[src/rtl/instqueue.sv]
// instqueue: circular FIFO of fetched instructions and PCs that feeds the decoder one entry per cycle.
module instqueue #(
  parameter int DEPTH_LOG2   = 4,
  parameter int IDWidth      = 32,
  parameter int AddressWidth = 32
) (
  input  logic                    clk_in,
  input  logic                    rst_in,
  input  logic                    rdy_in,
  input  logic                    if_instqueue_en_in,
  input  logic [IDWidth-1:0]      if_instqueue_inst_in,
  input  logic [AddressWidth-1:0] if_instqueue_pc_in,
  output logic                    instqueue_if_full_out,
  input  logic                    RS_instqueue_stall_in,
  input  logic                    flush_in,
  output logic                    instqueue_decoder_en_out,
  output logic [IDWidth-1:0]      instqueue_decoder_inst_out,
  output logic [AddressWidth-1:0] instqueue_decoder_pc_out
);
  localparam int DEPTH = 1 << DEPTH_LOG2;
  localparam int CW    = DEPTH_LOG2 + 1;
  logic [IDWidth-1:0]      inst_q [DEPTH];
  logic [AddressWidth-1:0] pc_q   [DEPTH];
  logic [DEPTH_LOG2-1:0]   head_q, head_d, tail_q, tail_d;
  logic [CW-1:0]           count_q, count_d;
  logic                    en_q, en_d;
  logic [IDWidth-1:0]      inst_out_q, inst_out_d;
  logic [AddressWidth-1:0] pc_out_q, pc_out_d;
  logic                    full, empty, push, pop, flush;
  always_comb begin
    full       = count_q == CW'(DEPTH);
    empty      = count_q == '0;
    flush      = rdy_in & flush_in;
    push       = rdy_in & !flush_in & if_instqueue_en_in & !full;
    pop        = rdy_in & !flush_in & !empty & !RS_instqueue_stall_in;
    head_d     = flush ? '0 : head_q + DEPTH_LOG2'(pop);
    tail_d     = flush ? '0 : tail_q + DEPTH_LOG2'(push);
    count_d    = flush ? '0 : count_q + CW'(push) - CW'(pop);
    en_d       = pop;
    inst_out_d = pop ? inst_q[head_q] : inst_out_q;
    pc_out_d   = pop ? pc_q[head_q] : pc_out_q;
  end
  always_ff @(posedge clk_in) begin
    if (rst_in) begin
      head_q     <= '0;
      tail_q     <= '0;
      count_q    <= '0;
      en_q       <= 1'b0;
      inst_out_q <= '0;
      pc_out_q   <= '0;
    end else begin
      head_q     <= head_d;
      tail_q     <= tail_d;
      count_q    <= count_d;
      en_q       <= en_d;
      inst_out_q <= inst_out_d;
      pc_out_q   <= pc_out_d;
    end
  end
  // Storage needs no reset: pointers and count define which entries are live.
  always_ff @(posedge clk_in) begin
    if (push) begin
      inst_q[tail_q] <= if_instqueue_inst_in;
      pc_q[tail_q]   <= if_instqueue_pc_in;
    end
  end
  assign instqueue_if_full_out      = full;
  assign instqueue_decoder_en_out   = en_q;
  assign instqueue_decoder_inst_out = inst_out_q;
  assign instqueue_decoder_pc_out   = pc_out_q;
endmodule

[config.mk]
export PLATFORM = ihp-sg13g2
export DESIGN_NAME = instqueue
export DESIGN_NICKNAME = d
export VERILOG_FILES = /design/src/rtl/instqueue.sv
export SDC_FILE = /design/constraint.sdc
export NUM_CORES = 1
export LEC_CHECK = 0
export BUFFER_PORTS_ARGS = -buffer_cell sg13g2_buf_4
export CAP_MARGIN = 20
export CORE_ASPECT_RATIO = 0.75
export CORE_MARGIN = 25
export CORE_UTILIZATION = 50
export DETAILED_ROUTE_END_ITERATION = 6
export PLACE_DENSITY = 0.71
export SYNTH_ARGS = -nofsm -noshare
export SYNTH_HDL_FRONTEND = slang
export SYNTH_SLANG_ARGS = --single-unit
[constraint.sdc]
create_clock -name clk_in -period 1.6 [get_ports clk_in]
set_clock_uncertainty 0.15 [all_clocks]
set_input_delay 0 -clock clk_in [delete_from_list [all_inputs] [get_ports clk_in]]
set_output_delay 0 -clock clk_in [all_outputs]
set_load 0.02 [all_outputs]
# Word-level counts from Yosys, hierarchy flattened
# Memory sizes are Yosys's and may differ from the RTL's. A register that Yosys moved wholly into a read port is not among the register bits.
# Index checks and enable logic that the tools add are counted.
[op_classes] addsub=4 n_reduce_logical=6 n_eq_ne=1 bitwise_logic=6 n_mux=2
[ops] cell="adder 4 x 1 -> 4 bit" n=2
[ops] cell="bitwise AND 1 bit" n=6
[ops] cell="adder 5 x 1 -> 5 bit" n=1
[ops] cell="equality test 5 bit, second input constant" n=1
[ops] cell="zero test 5 bit" n=1
[ops] cell="subtractor 5 x 1 -> 5 bit" n=1
[ops] cell="zero test 1 bit" n=4
[ops] cell="two-way mux 1 bit" n=2
[ops] cell="OR reduction 2 bit" n=1
[totals] reg_bits=14 output_inout_bits=66 wordCells=25 mem_count=2 ram_bits=1024 input_bits=70
[mem_list] memory="inst_q" words=16 width=32 read_ports=1 rd_ports_with_merged_regs=1 write_ports=1 line_no="22" rtl="logic [IDWidth-1:0] inst_q [DEPTH];"
[mem_list] memory="pc_q" words=16 width=32 read_ports=1 rd_ports_with_merged_regs=1 write_ports=1 line_no="23" rtl="logic [AddressWidth-1:0] pc_q [DEPTH];"

# Longest topological paths before layout
# Gate-level depths: netlist (run 1).
[logic_depth] depth_word=6 ltp_mapped=11 depth_no_buf=5

# Worst setup path before layout (run 1)
# OpenSTA, ideal clock, no wires.
[synth_timing] path_type="register to register" from="register count_q[1]" to="memory inst_q[13][0]" path_buffers=5 required_ns=1.328 synth_period_minus_slack_ns=1.531 path_stages_with_launch=11 arrival_time_ns=1.259 setup_time_ns=0.122 setup_slack_ns=0.069 path_cell_list="dfrbpq_1 -> buf_16 -> nor4_2 -> a21oi_2 -> and3_2 -> buf_8 -> nand3_1 -> buf_8 -> buf_16 -> buf_16 -> mux2_1"
[synth_between] elab_chain_len=5
[synth_rtl] item="start: declaration" line_no="25" rtl="logic [CW-1:0] count_q, count_d;"
[synth_rtl] item="start signal: assignment" line_no="54" rtl="count_q <= count_d;"
[synth_rtl] item="equality test 5 bit" line_no="31" rtl="full = count_q == CW'(DEPTH);"
[synth_rtl] item="zero test 1 bit" line_no="34" rtl="push = rdy_in & !flush_in & if_instqueue_en_in & !full;"
[synth_rtl] item="bitwise AND 1 bit" line_no="34"
[synth_rtl] item="two-way mux 1 bit" line_no="62" rtl="if (push) begin"
[synth_rtl] item="two-way mux 1 bit (not written as such)" line_no="63" rtl="inst_q[tail_q] <= if_instqueue_inst_in;"
[synth_rtl] item="end: declaration" line_no="22"
# No other way between the ends.

# Final worst setup path (run 1)
[layout_timing] from="register count_q[0]" to="memory inst_q[3][13]"
# The elaborated chain is that of the path after synthesis.

==> flow_metrics.env, run 1 <==
export IMPL_synth_cell_area_sq_mm=0.09267
export IMPL_dpl_cell_area_sq_mm=0.1039
export IMPL_antenna_found_initial=0
export IMPL_seq_area_sq_mm=0.05399
export IMPL_critPathLaunchType="register"
export IMPL_multiInputGateArea_sq_mm=0.03331
export IMPL_dieArea_sq_mm=0.2313
export IMPL_root_buffer="buf_16"
export IMPL_grt_pass1_wl_mm=248.2
export IMPL_dp_hpwl_mm=121.6
export IMPL_ant_nets=0
export IMPL_crit_fanout=7
export IMPL_p_leak_nw=5224
export IMPL_clock_latency_ns=0.43
export IMPL_fin_crit_sh=1.012
export IMPL_dp_slack_ns=-0.07771
export IMPL_core_sq_mm=0.1839
export IMPL_cts_tree="done"
export IMPL_rsz0062_at_grt="true"
export IMPL_nets=5005
export IMPL_yosysMostFrequentCell="mux2_1"
export IMPL_routed_via_count=28520
export IMPL_gp_congestion=0.4740
export IMPL_crit_path_end_kind="register"
export IMPL_layout_min_cycle_time_ns=1.619
export IMPL_synth_top_area_frac=0.5825
export IMPL_yosysSeqAreaShare=0.5825
export IMPL_worst_slew_pin_slew_ns=0.3104
export IMPL_drc=0
export IMPL_routed_wl_mm=166.4
export IMPL_slew_headroom=0.8762
export IMPL_synthTopCellsByArea="dfrbpq_1, mux2_1, mux4_1"
export IMPL_worstPathArrival_ns=1.78
export IMPL_cts_num_sinks=1102
export IMPL_vias_per_cell=5.768
export IMPL_drv_fanout=1
export IMPL_vdd_drop_max_uv=22900
export IMPL_fin_tns_setup_ns=-0.1135
export IMPL_max_freq_mhz=617.6
export IMPL_setup_viol=16
export IMPL_crit_type="register to register"
export IMPL_cp_data_required_time_ns=1.76
export IMPL_avgSynthCellArea_sq_um=29.23
export IMPL_yosysTopAreaCell="dfrbpq_1"
export IMPL_cap_violations=0
export IMPL_htreeDepth=5
export IMPL_reg2reg_from="count_q[0]$_SDFF_PP0_"
export IMPL_synth_commonest_cells="mux2_1, dfrbpq_1, mux4_1, buf_1, nand2_1"
export IMPL_cts_path_max_buffers=4
export IMPL_violations="fanout limit, setup timing"
export IMPL_ys_seq_elements=1102
export IMPL_wire_per_inst_um=33.66
export IMPL_power_density_mw_per_mm2=580.9
export IMPL_grt_overflow_total=0
export IMPL_hp_class="primary input to register"
export IMPL_syn_inst=3171
export IMPL_rows=98
export IMPL_portBuffers=135
export IMPL_final_area_sq_mm=0.1162
export IMPL_die_x_um=547.1
export IMPL_drive_above_1_share=0.1361
export IMPL_io_pins=136
export IMPL_grt_pass1_vias=31740
export IMPL_synth_ff_type="dfrbpq_1"
export IMPL_critPathLaunch="count_q[0]$_SDFF_PP0_"
export IMPL_globalRouteTotalUtil=0.09208
export IMPL_antenna_cells=0
export IMPL_status="finished with violations"
export IMPL_fin_ws_ns=-0.01910
export IMPL_die_height_um=422.8
export IMPL_initial_utilization=0.5041
export IMPL_cts_buffers=187
export IMPL_hold_viol_final=0
export IMPL_nFillCells=8060
export IMPL_drt_iter0_drc=1139
export IMPL_hp_start="if_instqueue_pc_in[14]"
export IMPL_area_delta_synth_final_pct=25.42
export IMPL_yosys_warnings=1
export IMPL_synth_cell_types=32
export IMPL_n_tap_cell=0
export IMPL_clk_pin_slew_worst_paths_ns=0.02
export IMPL_drtPass1Iterations=4
export IMPL_timing_max_transition_violations_final=0
export IMPL_grt_max_degree=17
## worst paths after layout
check	end	slack (ns)	depth (start not counted)
setup reg to reg	inst_q[3][13]$_DFFE_PP_	-0.02	11
setup / recovery	inst_q[3][13]$_DFFE_PP_	-0.02	11
hold reg to reg	pc_q[1][14]$_DFFE_PP_	0.16	1
hold / removal	pc_q[3][14]$_DFFE_PP_	0.06	3
## per-stage QoR
| stage | util | instances | total power [mW] | hold WS (ns) |
|---|---|---|---|---|
| after floorplan | - | 4272 | 40.45 | 0.03856 |
| after global placement | 0.5652 | 4572 | 40.93 | 0.01744 |
| after global routing | 0.6322 | 4944 | 68.95 | 0.005619 |
| after detailed placement | 0.5652 | 4572 | 40.97 | 0.01929 |
| after CTS | 0.6271 | 4908 | 67.59 | 0.001090 |
| final | 0.6322 | 4944 | 67.52 | 0.05933 |
## where the power goes
group / switching, mW / internal, mW / total [mW]
Clock: 8.63 / 17.9 / 26.5
Combinational: 1.02 / 1.40 / 2.42
Sequential: 0.261 / 38.3 / 38.6
Total: 9.91 / 57.6 / 67.5
## cells by family after synthesis
family          Yosys count  synth area share
mux                    1410            0.3312
simple gates            199           0.01733
buf+inv                 374           0.05858
other cells               1        0.00007832
xor+xnor                  7          0.001096
compound gates           78          0.009176
flops                  1102            0.5825
## worst max-delay path, stage by stage (launching register included)
cell and delay (ns):
dfrbpq_1 0.20, nor4_2 0.06, a21oi_2 0.12, nand3_1 0.14, buf_4 0.12, nor3_2 0.13, buf_2 0.13, buf_8 0.08
buf_16 0.08, buf_8 0.07, buf_16 0.07, mux2_1 0.15
## timing repair
action	CTS	global route
pin swaps	1	6
setup buffers	1	26
hold buffers	138	10
setup endpoints to repair	230	212
gates resized for setup	26	62
endpoints found under the hold margin	1102	33
## registers in the layout (all words and copies together) (netlist names)
signal and cells:
instqueue_decoder_en_out 1, instqueue_decoder_pc_out 32, count_q 5, instqueue_decoder_inst_out 32, tail_q 4, pc_q 512
head_q 4, inst_q 512
## cells in the final DEF, fill, tap and decap left out, types with 2 or more instances in the layout
cell / n
a21o_1: 2
xnor2_1: 7
a22oi_1: 65
nor3_1: 4
nand2b_1: 3
nor3_2: 4
a21oi_1: 3
nand2_2: 7
mux4_1: 256
a221oi_1: 2
nand2_1: 134
nand3_1: 5
buf_1: 236
dfrbpq_1: 1100
tiehi: 1102
nor4_1: 6
o21ai_1: 3
buf_4: 214
nor2_1: 22
inv_1: 13
a21oi_2: 2
dfrbpq_2: 2
nor4_2: 4
dlygate4sd3_1: 147
nor2b_2: 2
buf_2: 88
or4_1: 2
buf_8: 132
buf_16: 214
mux2_1: 1154
## cell type report
class,instances,share of cell area
Clock inverter,1,0.00006244
Sequential cell,1102,0.4645
Timing Repair Buffer,835,0.1025
Tie cell,1102,0.06881
Clock buffer,197,0.07688
Multi-Input combinational cell,1694,0.2866
Inverter,13,0.0006088
## metal layers
metal / GRT usage / wire length (um)
Metal2: 0.2093 / 86170
Metal3: 0.1628 / 79080
Metal4: 0.00008939 / 1156
Metal5: 0 / 0
Power figures use the tool's default switching activity.
==> run 2: changes to the inputs <==
--- a/config.mk
+++ b/config.mk
@@ -12,6 +12,7 @@
 export CORE_UTILIZATION = 50
 export DETAILED_ROUTE_END_ITERATION = 6
 export PLACE_DENSITY = 0.71
+export SETUP_SLACK_MARGIN = 0.02
 export SYNTH_ARGS = -nofsm -noshare
 export SYNTH_HDL_FRONTEND = slang
 export SYNTH_SLANG_ARGS = --single-unit
==> flow_metrics.env, run 2 (synthesis gave the netlist of run 1 again) <==
export IMPL_status="finished with violations"
export IMPL_violations="fanout limit"
export IMPL_grt_pass1_wl_mm=248.6
export IMPL_io_pins=136
export IMPL_critPathLaunchType="register"
export IMPL_cts_tree="done"
export IMPL_wire_per_inst_um=33.69
export IMPL_critical_path_cell_chain="nor4_2 > a21oi_2 > and3_2 > buf_4 > nand2_2 > buf_8 > buf_1 > buf_8 > mux2_1"
export IMPL_setup_viol=0
export IMPL_power_density_mw_per_mm2=579.4
export IMPL_mostFrequentLayoutCell="mux2_1"
export IMPL_nets=5010
export IMPL_finalPower_mw=67.54
export IMPL_ant_nets=0
export IMPL_grt_pass1_vias=31780
export IMPL_crit_path_end_kind="register"
export IMPL_hp_start="if_instqueue_pc_in[14]"
export IMPL_cts_num_sinks=1102
export IMPL_crit_type="register to register"
export IMPL_initial_utilization=0.5041
export IMPL_layout_min_cycle_time_ns=1.592
export IMPL_dieArea_sq_mm=0.2313
export IMPL_crit_path_frequent_cell="buf_8"
export IMPL_portBuffers=135
export IMPL_drive_above_1_share=0.1380
export IMPL_r2r_cells=9
export IMPL_timing_max_transition_violations_final=0
export IMPL_routed_via_count=28520
export IMPL_hp_class="primary input to register"
export IMPL_drtPass1Iterations=5
export IMPL_n_tap_cell=0
export IMPL_grt_overflow_total=0
export IMPL_final_area_sq_mm=0.1166
export IMPL_drv_fanout=1
export IMPL_root_buffer="buf_16"
export IMPL_fin_util=0.6341
export IMPL_clock_latency_ns=0.43
export IMPL_core_sq_mm=0.1839
export IMPL_die_x_um=547.1
export IMPL_dpl_cell_area_sq_mm=0.1039
export IMPL_globalRouteTotalUtil=0.09223
export IMPL_cts_buffers=187
export IMPL_area_delta_synth_final_pct=25.80
export IMPL_grt_max_degree=17
export IMPL_critPathLaunch="count_q[3]$_SDFF_PP0_"
export IMPL_drc=0
export IMPL_gp_congestion=0.4740
export IMPL_max_freq_mhz=628.2
export IMPL_clk_pin_slew_worst_paths_ns=0.02
export IMPL_hold_viol_final=0
export IMPL_r2r_slack_ns=0.008
export IMPL_drt_iter0_drc=1080
export IMPL_slew_headroom=0.8759
export IMPL_final_cell_mix="mux2_1, tiehi, dfrbpq_1"
export IMPL_cp_data_required_time_ns=1.76
export IMPL_vias_per_cell=5.763
export IMPL_cts_path_max_buffers=4
export IMPL_rsz0062_at_grt="true"
export IMPL_die_height_um=422.8
export IMPL_p_leak_nw=5219
export IMPL_htreeDepth=5
export IMPL_dp_hpwl_mm=121.6
export IMPL_cap_violations=0
export IMPL_worstSetupEndpoint="inst_q[9][13]$_DFFE_PP_"
export IMPL_vdd_drop_max_uv=22880
export IMPL_antenna_found_initial=0
export IMPL_worst_slew_pin_slew_ns=0.3112
export IMPL_antenna_cells=0
export IMPL_fin_crit_sh=0.9949
export IMPL_reg2reg_from="count_q[3]$_SDFF_PP0_"
export IMPL_reg_largest_list="inst_q x512, pc_q x512"
export IMPL_worstReg2RegEnd="inst_q[9][13]$_DFFE_PP_"
export IMPL_worstPathArrival_ns=1.75
export IMPL_worst_path_largest_cell_delay_ns=0.21
export IMPL_crit_fanout=8
export IMPL_slowest_stage="nor4_2"
export IMPL_routed_wl_mm=166.7
export IMPL_rows=98
## run 2: area by class of cell
type	instances	area [sq um]
Clock buffer	197	8936
Clock inverter	1	7.258
Sequential cell	1102	53990
Multi-Input combinational cell	1694	33330
Tie cell	1102	7998
Fill cell	8005	67270
Timing Repair Buffer	840	12250
Inverter	13	70.76
## run 2: power by group
group | total (mW) | switching [mW] | internal (mW)
combinational | 2.44 | 1.03 | 1.41
sequential | 38.6 | 0.260 | 38.3
clock | 26.5 | 8.64 | 17.9
total | 67.5 | 9.92 | 57.6
## run 2: critical path, delay by kind of cell (launching register included)
| family | cells | cell delay, ns |
|---|---|---|
| AOI/OAI and AO/OA | 1 | 0.15 |
| buffers and inverters | 4 | 0.42 |
| DFF | 1 | 0.19 |
| muxes | 1 | 0.15 |
| and+or+nand+nor | 3 | 0.41 |
## run 2: metal layers
layer	routed length (um)	GRT usage	part of all wire	up-vias
Metal5	10	0	0.000060	-
Metal4	1205	0	0.0072	4
Metal3	79060	0.1630	0.47	193
Metal1	-	-	-	15230
Metal2	86470	0.2097	0.52	13090
## run 2: what timing repair did
action | in CTS | in global routing
pin swaps | 3 | 12
resized for setup | 43 | 83
endpoints found under the setup margin | 345 | 318
setup buffers | 5 | 25
hold buffers | 140 | 10
endpoints found under the hold margin | 1102 | 33
## run 2: worst min path at each step
stage | slack, ns | depth (start not counted) | end
global placement | 0.02 | 2 | instqueue_decoder_en_out$_SDFF_PP0_
floorplan | 0.04 | 2 | instqueue_decoder_en_out$_SDFF_PP0_
detailed placement | 0.02 | 2 | instqueue_decoder_en_out$_SDFF_PP0_
global route | 0.006 | 4 | inst_q[10][6]$_DFFE_PP_
finish | 0.06 | 3 | pc_q[3][14]$_DFFE_PP_
CTS | 0.001 | 4 | inst_q[15][21]$_DFFE_PP_
## run 2: stage by stage
stage | setup TNS, ns | hold WS [ns] | instances | setup WS, ns
2_1_floorplan | 0 | 0.03856 | 4272 | 0.06908
4_1_cts | 0 | 0.001090 | 4915 | 0.001572
3_5_place_dp | -3.132 | 0.01929 | 4572 | -0.07771
6_report | 0 | 0.05989 | 4949 | 0.008096
5_1_grt | -0.01444 | 0.005603 | 4949 | -0.007105
3_3_place_gp | -2.109 | 0.01744 | 4572 | -0.04345
==> run 3: changes to the inputs <==
--- a/config.mk
+++ b/config.mk
@@ -9,9 +9,9 @@
 export CAP_MARGIN = 20
 export CORE_ASPECT_RATIO = 0.75
 export CORE_MARGIN = 25
-export CORE_UTILIZATION = 50
+export CORE_UTILIZATION = 55
 export DETAILED_ROUTE_END_ITERATION = 6
-export PLACE_DENSITY = 0.71
+export PLACE_DENSITY = 0.77
 export SETUP_SLACK_MARGIN = 0.02
 export SYNTH_ARGS = -nofsm -noshare
 export SYNTH_HDL_FRONTEND = slang
==> flow_metrics.env, run 3 (synthesis gave the netlist of run 1 again) <==
export IMPL_core_sq_mm=0.1664
export IMPL_critPathLaunch="if_instqueue_en_in"
export IMPL_die_height_um=405.5
export IMPL_root_buffer="buf_16"
export IMPL_antenna_found_initial=0
export IMPL_whs_ns=0.04988
export IMPL_ant_nets=0
export IMPL_fin_tns_setup_ns=-22.26
export IMPL_dieArea_sq_mm=0.2125
export IMPL_timing_max_transition_violations_final=0
export IMPL_wl_metal3_mm=80.09
export IMPL_grt_overflow_total=0
export IMPL_cts_tree="done"
export IMPL_r2r_slack_ns=-0.07
export IMPL_critPathLaunchType="primary input"
export IMPL_routed_via_count=29560
export IMPL_setup_viol=420
export IMPL_initial_utilization=0.5570
export IMPL_rsz0062_at_grt="true"
export IMPL_clk_pin_slew_worst_paths_ns=0.02
export IMPL_status="finished with violations"
export IMPL_crit_fanout=8
export IMPL_drv_fanout=1
export IMPL_crit_type="primary input to register"
export IMPL_r2r_cells=10
export IMPL_slew_headroom=0.8735
export IMPL_grt_pass1_wl_mm=251.3
export IMPL_worstPathArrival_ns=1.93
export IMPL_drive_above_1_share=0.1413
export IMPL_cts_num_sinks=1102
export IMPL_power_density_mw_per_mm2=569.6
export IMPL_worstReg2RegEnd="pc_q[12][15]$_DFFE_PP_"
export IMPL_grt_pass1_vias=31890
export IMPL_fin_ws_ns=-0.1744
export IMPL_n_tap_cell=0
export IMPL_die_x_um=524.0
export IMPL_violations="fanout limit, setup timing"
export IMPL_layout_min_cycle_time_ns=1.774
export IMPL_nFillCells=6185
export IMPL_hold_viol_final=0
export IMPL_vdd_drop_max_uv=10650
export IMPL_finalPower_mw=67.61
export IMPL_grt_max_degree=17
export IMPL_reg2reg_from="count_q[3]$_SDFF_PP0_"
export IMPL_routed_wl_metal4_mm=3.018
export IMPL_drtPass1Iterations=5
export IMPL_final_area_sq_mm=0.1187
export IMPL_worstSetupEndpoint="pc_q[12][15]$_DFFE_PP_"
export IMPL_mostFrequentLayoutCell="mux2_1"
export IMPL_cts_path_max_buffers=4
export IMPL_max_freq_mhz=563.6
export IMPL_crit_path_end_kind="register"
export IMPL_hp_class="primary input to register"
export IMPL_cts_buffers=187
export IMPL_fin_util=0.7134
export IMPL_reg_largest_list="inst_q x512, pc_q x512"
export IMPL_htreeDepth=5
export IMPL_drt_iter0_drc=1369
export IMPL_routed_wl_mm=175.2
export IMPL_hp_start="if_instqueue_inst_in[26]"
export IMPL_cap_violations=0
export IMPL_portBuffers=135
export IMPL_dpl_cell_area_sq_mm=0.1038
export IMPL_cp_data_required_time_ns=1.76
export IMPL_worst_slew_pin_slew_ns=0.3173
export IMPL_antenna_cells=0
export IMPL_drc=0
export IMPL_p_leak_nw=4104
export IMPL_clock_latency_ns=0.43
export IMPL_rows=93
export IMPL_globalRouteTotalUtil=0.1011
export IMPL_vias_per_cell=5.906
export IMPL_io_pins=136
export IMPL_fin_crit_sh=1.109
export IMPL_area_delta_synth_final_pct=28.08
export IMPL_final_cell_mix="mux2_1, tiehi, dfrbpq_1"
export IMPL_wl_metal2_mm=91.96
export IMPL_gp_congestion=0.4895
export IMPL_wire_per_inst_um=35.02
export IMPL_nets=5065
export IMPL_dp_hpwl_mm=123.1
-- run 3: cell types whose count changed in the layout (fill, tap and decap cells not counted), sizes merged --
cell         delta
dlygate4sd3    -25
buf            +80
-- run 3: per-stage QoR --
step | cells | setup slack, ns
5_1_grt | 5004 | -0.1356
3_5_place_dp | 4578 | -0.05539
4_1_cts | 4904 | -0.003599
2_1_floorplan | 4272 | 0.06908
3_3_place_gp | 4578 | -0.03706
6_report | 5004 | -0.1744
-- run 3: area by class of cell --
cell class	count	area [sq um]	area share
Multi-Input combinational cell	1694	33340	0.2809
Inverter	13	70.76	0.0005961
Timing Repair Buffer	895	14360	0.1209
Sequential cell	1102	53990	0.4549
Clock buffer	197	8936	0.07528
Tie cell	1102	7998	0.06738
Clock inverter	1	7.258	0.00006114
-- run 3: what timing repair did --
| item | CTS | global route |
|---|---|---|
| pin swaps | 3 | 31 |
| hold buffers | 121 | 5 |
| endpoints found under the setup margin | 397 | 853 |
| cloned | 0 | 0 |
| resized for setup | 23 | 261 |
| setup buffers | 7 | 98 |
| hold endpoints to repair | 1099 | 17 |
-- run 3: how the worst min path moves through the flow --
stage / to / slack, ns / depth (start not counted)
2_1_floorplan: instqueue_decoder_en_out$_SDFF_PP0_ / 0.04 / 2
3_3_place_gp: pc_q[2][11]$_DFFE_PP_ / 0.05 / 2
3_5_place_dp: inst_q[0][29]$_DFFE_PP_ / 0.05 / 2
4_1_cts: inst_q[5][14]$_DFFE_PP_ / 0.002 / 3
5_1_grt: inst_q[15][26]$_DFFE_PP_ / 0.004 / 3
6_report: inst_q[15][26]$_DFFE_PP_ / 0.05 / 3
-- run 3: layer usage --
metal,vias up,GRT usage,part of all wire
Metal1,15340,-,-
Metal5,-,0,0.00088
Metal3,438,0.1736,0.46
Metal2,13760,0.2345,0.52
Metal4,9,0.001340,0.017
-- run 3: where the power goes --
| part | internal, mW | switching, mW |
|---|---|---|
| clock network | 17.9 | 8.62 |
| registers | 38.3 | 0.276 |
| logic | 1.41 | 1.10 |
| total | 57.6 | 9.99 |
-- run 3: worst max-delay path, stage by stage --
cell and delay [ns]:
dlygate4sd3_1 0.41, buf_4 0.15, nand3b_1 0.14, buf_2 0.13, a21o_1 0.16, nor3_2 0.22, nand3_1 0.13, buf_4 0.12
buf_16 0.10, buf_16 0.08, buf_16 0.07, buf_1 0.07, mux2_1 0.14
